<file path="src/rtl/ir_blk_ctrl.sv">
// Block-assembly controller ahead of the OFDM interleaver: collects one Ncbps-bit
// block from the serial coded-bit stream and presents it, tagged, until accepted.
module ir_blk_ctrl #(
   parameter int unsigned MAX_BLK = 1152,
   parameter int unsigned CNT_W   = 11
) (
   input  logic               clk,
   input  logic               reset,
   input  logic [1:0]         rate_id,
   input  logic [2:0]         subchan_ct,
   input  logic               in_bit,
   input  logic               in_valid,
   output logic               in_ready,
   input  logic               flush,
   output logic [MAX_BLK-1:0] out_blk,
   output logic               out_blk_valid,
   input  logic               out_blk_ready,
   output logic [CNT_W-1:0]   out_ncbps,
   output logic [1:0]         out_mod,
   output logic               cfg_err,
   output logic [15:0]        blk_cnt
);

   localparam int unsigned BLK_CNT_W = 16;

   typedef enum logic [1:0] {
      S_IDLE = 2'd0,
      S_FILL = 2'd1,
      S_HOLD = 2'd2
   } state_t;

   state_t                 r_state;
   state_t                 w_state_nxt;
   logic [MAX_BLK-1:0]     r_buf;
   logic [CNT_W-1:0]       r_cnt;
   logic [CNT_W-1:0]       r_ncbps;
   logic [1:0]             r_mod;
   logic                   r_cfg_err;
   logic [BLK_CNT_W-1:0]   r_blk_cnt;

   logic                   w_accept;
   logic                   w_code_ok;
   logic                   w_last;
   logic                   w_handoff;

   // Ncbps = 192*Ncpc at 16 subchannels, halved per subchannel code step
   function automatic logic [CNT_W-1:0] f_ncbps(input logic [1:0] rate,
                                                 input logic [2:0] code);
      logic [CNT_W-1:0] v_full;
      case (rate)
         2'd0:    v_full = CNT_W'(192);
         2'd1:    v_full = CNT_W'(384);
         2'd2:    v_full = CNT_W'(768);
         default: v_full = CNT_W'(1152);
      endcase
      return v_full >> code;
   endfunction

   assign in_ready  = ~reset & ~flush & (r_state != S_HOLD);
   assign w_accept  = in_valid & in_ready;
   assign w_code_ok = (subchan_ct <= 3'd4);
   assign w_last    = (r_cnt == (r_ncbps - CNT_W'(1)));
   assign w_handoff = (r_state == S_HOLD) & out_blk_ready;

   // State register
   always_ff @(posedge clk or posedge reset) begin
      if (reset) begin
         r_state <= S_IDLE;
      end else begin
         r_state <= w_state_nxt;
      end
   end

   // Next-state logic; flush never aborts a completed block
   always_comb begin
      w_state_nxt = r_state;
      case (r_state)
         S_IDLE: begin
            if (w_accept && w_code_ok) w_state_nxt = S_FILL;
         end
         S_FILL: begin
            if (flush)                  w_state_nxt = S_IDLE;
            else if (w_accept && w_last) w_state_nxt = S_HOLD;
         end
         S_HOLD: begin
            if (out_blk_ready) w_state_nxt = S_IDLE;
         end
         default: w_state_nxt = S_IDLE;
      endcase
   end

   // Block buffer, bit counter, latched tags and handoff counter
   always_ff @(posedge clk or posedge reset) begin
      if (reset) begin
         r_buf     <= '0;
         r_cnt     <= '0;
         r_ncbps   <= '0;
         r_mod     <= '0;
         r_cfg_err <= 1'b0;
         r_blk_cnt <= '0;
      end else begin
         r_cfg_err <= (r_state == S_IDLE) & w_accept & ~w_code_ok;
         case (r_state)
            S_IDLE: begin
               if (flush) begin
                  r_cnt <= '0;
               end else if (w_accept && w_code_ok) begin
                  r_buf   <= MAX_BLK'(in_bit);
                  r_cnt   <= CNT_W'(1);
                  r_ncbps <= f_ncbps(rate_id, subchan_ct);
                  r_mod   <= rate_id;
               end
            end
            S_FILL: begin
               if (flush) begin
                  r_cnt <= '0;
               end else if (w_accept) begin
                  r_buf[r_cnt] <= in_bit;
                  r_cnt        <= r_cnt + CNT_W'(1);
               end
            end
            S_HOLD: begin
               if (w_handoff) begin
                  r_blk_cnt <= r_blk_cnt + BLK_CNT_W'(1);
                  r_cnt     <= '0;
               end
            end
            default: r_cnt <= '0;
         endcase
      end
   end

   assign out_blk       = r_buf;
   assign out_blk_valid = (r_state == S_HOLD);
   assign out_ncbps     = r_ncbps;
   assign out_mod       = r_mod;
   assign cfg_err       = r_cfg_err;
   assign blk_cnt       = r_blk_cnt;

endmodule
</file>
<file path="config.mk">
export PLATFORM = ihp-sg13g2
export DESIGN_NAME = ir_blk_ctrl
export DESIGN_NICKNAME = d
export VERILOG_FILES = /design/src/rtl/ir_blk_ctrl.sv
export SDC_FILE = /design/constraint.sdc
export NUM_CORES = 2
export LEC_CHECK = 0
export ABC_CLOCK_PERIOD_IN_PS = 33300
export BUFFER_PORTS_ARGS = -buffer_cell sg13g2_buf_4
export CORE_AREA = 22 22 631 391
export DETAILED_ROUTE_END_ITERATION = 10
export DIE_AREA = 0 0 653 413
export PLACE_DENSITY = 0.71
export SLEW_MARGIN = 10
export SYNTH_ARGS = -nofsm -noshare
export SYNTH_HDL_FRONTEND = slang
export SYNTH_SLANG_ARGS = --single-unit
</file>
<file path="constraint.sdc">
create_clock -name clk -period 33.3 [get_ports clk]
set_input_delay 6.66 -clock clk [delete_from_list [all_inputs] [get_ports clk]]
set_output_delay 6.66 -clock clk [all_outputs]
set_load 0.03 [all_outputs]
</file>
After elaboration in Yosys (flattened, before gate mapping):

Cells that the tools add are included.

* register bits: 1195
* input port bits: 11
* output and inout port bits: 1184
* logic and storage cells: 72

* add/subtract/negate cells: 3
* magnitude comparators: 3
* eq/ne operators: 15
* shift-type cells: 1
* mux-type cells: 23
* bitwise operators: 9
* reductions and logical operators: 11

Operators by type and width (count)
* two-way mux 1152 bit: 4
* one-hot mux 1152 bit (2 select lines): 1
* bitwise mux 1152 bit: 1
* two-way mux 11 bit: 8
* one-hot mux 11 bit (3 select lines): 2
* adder 16 x 1 -> 16 bit (second input constant): 1
* < comparator 11 x 12 -> 1 bit (second input constant): 1
* adder 11 x 1 -> 11 bit (second input constant): 1
* demux 1 bit (select 11 bit): 1
* == test 11 bit: 1
* greater-or-equal comparator 11 x 1 -> 1 bit (second input constant): 1
* >> shifter 11 x 3 -> 11 bit: 1
* subtractor 11 x 1 -> 11 bit (second input constant): 1
* != test 2 bit (second input constant): 5
* != test 3 bit (second input constant): 3
* AND reduction 3 bit: 3
* two-way mux 2 bit: 4
* bitwise AND 1 bit: 6
* one-hot mux 2 bit (3 select lines): 1
* AND reduction 5 bit: 1
* == test 2 x 1 -> 1 bit (second input constant): 2
* == test 2 bit (second input constant): 2
* zero test 2 bit: 2
* != test 2 x 1 -> 1 bit (second input constant): 2
* 6 further kinds: 10

Depth between registers and ports, before layout:

* word-level depth: 9
* gate-level depth with buffers: 11

Least setup slack after synthesis:

OpenSTA, ideal clock, no wires.

* path type: in2reg
* start point: input port reset
* end point: register r_state[1]
* setup time: 0.117 ns
* arrival time: 25.871 ns
* slack: 7.312 ns
* stages: 6
* path buffers: 0
* cells stage by stage: inv_1 nand2_1 nor4_1 nand3_1 nor4_2 a21o_1

* word-level cells in the longest chain between the ends: 7

Ends and longest elaborated chain
* from (decl): RTL line 8 `input logic reset,`
* inverter 1 bit *: RTL line 59 `assign in_ready = ~reset & ~flush & (r_state != S_HOLD);`
* bitwise AND 1 bit * (2 in a row): RTL line 59
* bitwise AND 1 bit *: RTL line 60 `assign w_accept = in_valid & in_ready;`
* logical AND 1 bit (on tied branches): RTL line 83, 79
* != test 3 bit (no line) / != test 2 bit (equally long branches)
* AND reduction 3 bit (no line) *
* to (signal assigned): RTL line 70 `r_state <= w_state_nxt;`
* to (decl): RTL line 32 `state_t r_state;`

Every way passes the cells marked *; elsewhere a longest branch is shown, timed or not.
A chain may end at the register's enable or synchronous reset.

Final worst setup path:

* start point: input port flush
* end point: output port in_ready

* word-level cells in the longest chain between the ends: 3

Ends and longest elaborated chain
* from (decl): RTL line 14 `input logic flush,`
* inverter 1 bit (no line)
* bitwise AND 1 bit (2 in a row): RTL line 59
* to (decl): RTL line 13 `output logic in_ready,`

No other way between the ends.

==> impl_metrics.env <==
export IMPL_multi_input_area_um2=34900
export IMPL_vias=60000
export IMPL_io_buffers=1194
export IMPL_fin_util_pct=57.9
export IMPL_layout_common_cells="o21ai_1, buf_1, dfrbpq_1, buf_4, a21oi_1"
export IMPL_cts_resized=0
export IMPL_whs_ns=0.278
export IMPL_start_util_pct=46.6
export IMPL_avgSynthCellArea_um2=17.5
export IMPL_crit_path_end_kind="output pin"
export IMPL_outcome="finished with violations"
export IMPL_netlist_area_um2=104000
export IMPL_grt_max_degree=17
export IMPL_cts_tree="done"
export IMPL_layout_commonest_cell="o21ai_1"
export IMPL_instances_no_fill=7684
export IMPL_dieArea_um2=270000
export IMPL_critical_path_class="input pin to output pin"
export IMPL_num_rows=97
export IMPL_taps=0
export IMPL_fp_dieH_um=413
export IMPL_cts_buffer_depth=4
export IMPL_postCtsSetupBuffers=0
export IMPL_syn_nets=5949
export IMPL_grt_pass1_wl_mm=554
export IMPL_design_core_area_um2=223000
export IMPL_rsz0062_at_grt="false"
export IMPL_grt_use_total_pct=18.7
export IMPL_max_slew_margin_pct=48.2
export IMPL_slowest_delay_ns=0.16
export IMPL_fmax_mhz=73.0
export IMPL_crit_path_frequent_cell="buf_4"
export IMPL_nFillCells=11300
export IMPL_dr_pass1_iters=5
export IMPL_timing_final_crit_share_pct=41.1
export IMPL_grt_pass1_vias=56400
export IMPL_cts_root_buf="buf_16"
export IMPL_antenna_found_initial=1
export IMPL_violations="fanout limit"
export IMPL_setup_viol=0
export IMPL_clkSinkCount=1195
export IMPL_drive_gt1_share_pct=18.6
export IMPL_cp_arrival_ns=7.03
export IMPL_die_width_um=653
export IMPL_start_kind="input pin"
export IMPL_hold_depth=1
export IMPL_cts_hold_buffers=0
export IMPL_ys_types=35
export IMPL_final_max_slew_violation_count=0
export IMPL_ys_ff_latch=1195
export IMPL_synth_cells=5938
export IMPL_yosysSeqAreaShare_pct=56.3
export IMPL_yosysWarnings=1
export IMPL_vias_per_cell=7.81
export IMPL_drt_iter0_drc=6553
export IMPL_regArea_um2=58500
export IMPL_peakVddDrop_v=0.000554
export IMPL_clk_pin_slew_ns=0.02
export IMPL_critPathMaxFanout=6
export IMPL_areaGrowthSynthToFinish_pct=24.3
export IMPL_hold_class="register to register"
export IMPL_grt_ovfl_total=0
export IMPL_tightest_slew_ns=1.30
export IMPL_drc=0
export IMPL_reg2regPathDepth=17
export IMPL_skew_ns=0.0132
export IMPL_path_cells="buf_4, nor3_1, buf_4"
export IMPL_finalNetCount=7676
export IMPL_fin_crit_ns=13.69
export IMPL_ctsHtreeMaxLevel=5
export IMPL_power_density_nw_per_um2=26.8
export IMPL_critPathRequiredTime_ns=26.64
export IMPL_dp_hpwl_mm=325
export IMPL_routed_wl_mm=412
export IMPL_drv_fanout=3
export IMPL_cts_made_buffers=199
export IMPL_hold_violations=0
export IMPL_place_congestion=0.611
export IMPL_finalSetupTns_ns=0
export IMPL_wl_per_cell_um=53.6
export IMPL_clkLatencyLatePin_ns=0.44
export IMPL_slowest_stage="buf_4"
export IMPL_cap_violations=0
export IMPL_ioPinCount=1195
export IMPL_ant_nets=0
export IMPL_p_leak_nw=7010
export IMPL_placed_cells=7464
==> path summary, 6_finish.rpt <==
path | endpoint | slack, ns | from
worst max-delay path | in_ready | 19.61 | flush
worst min-delay path | blk_cnt[15] | 0.28 | blk_cnt[15]
worst max register to register | out_blk[926] | 29.70 | r_state[1]
worst min register to register | blk_cnt[15] | 0.28 | blk_cnt[15]
max in group asynchronous | out_blk[948] | 23.69 | reset
min in group asynchronous | out_ncbps[2] | 6.55 | reset
==> sequential cells by signal, summed over array words and instances, names as in the netlist <==
name and count:
blk_cnt 16, cfg_err 1, out_blk 1152, out_mod 2
out_ncbps 11, r_cnt 11, r_state 2
==> power breakdown <==
part           internal, W  switching [W]  total (W)
Sequential         0.00195     0.00000275    0.00195
Combinational    0.0000304      0.0000875   0.000119
Clock             0.000918       0.000474    0.00140
Total              0.00290       0.000564    0.00347
==> layout make-up <==
cell class              count  share of cell area [%]
inverters                  12                  0.0519
flip-flops and latches   1195                    45.3
multi-input cells        3839                    27.0
diodes                     10                  0.0421
clock buffers             210                    7.37
repair buffers           2418                    20.3
==> stage by stage <==
stage	power [W]	setup slack (ns)	area, µm²
floorplan	0.00217	6.43	104000
CTS	0.00344	19.60	129000
global placement	0.00208	19.59	120000
finish	0.00347	19.61	129000
global route	0.00350	19.57	129000
detailed placement	0.00208	19.60	120000
==> cell usage after synthesis (all sizes together) <==
library cell	count	area share, %
o21ai	2334	20
dfrbpq	1195	56
a21oi	1161	10
buf	892	10
nand2	112	0.82
nor2	77	0.55
and2	23	0.20
xnor2	20	0.28
nand2b	19	0.17
nand3	15	0.13
nor2b	14	0.13
inv	12	0.065
mux2	10	0.17
nor3	9	0.085
a21o	8	0.098
a22oi	5	0.052
and3	5	0.061
or2	5	0.044
xor2	5	0.070
nand4	4	0.042
nor4	4	0.052
or3	3	0.037
a221oi	2	0.028
and4	2	0.028
or4	2	0.028
==> critical path, delay by kind of cell <==
family / cells / cell delay, ns
AND/OR/NAND/NOR: 1 / 0.14
buffers and inverters: 2 / 0.23
==> layer usage <==
layer / up-vias / global-route usage [%] / wire, µm
Metal1: 25400 / - / -
Metal2: 29400 / 39.5 / 167000
Metal3: 4697 / 33.0 / 198000
Metal4: 440 / 2.15 / 38400
Metal5: - / 0.859 / 7500
==> logic make-up after synthesis <==
kind of cell           after synthesis  share of synthesized area [%]
buffers and inverters              904                           10.2
AND/OR/NAND/NOR                    294                           2.38
flip-flops                        1195                           56.3
AO/OA/AOI/OAI                     3510                           30.6
XOR/XNOR                            25                          0.349
multiplexers                        10                          0.174
(Power assumes the default switching activity.)
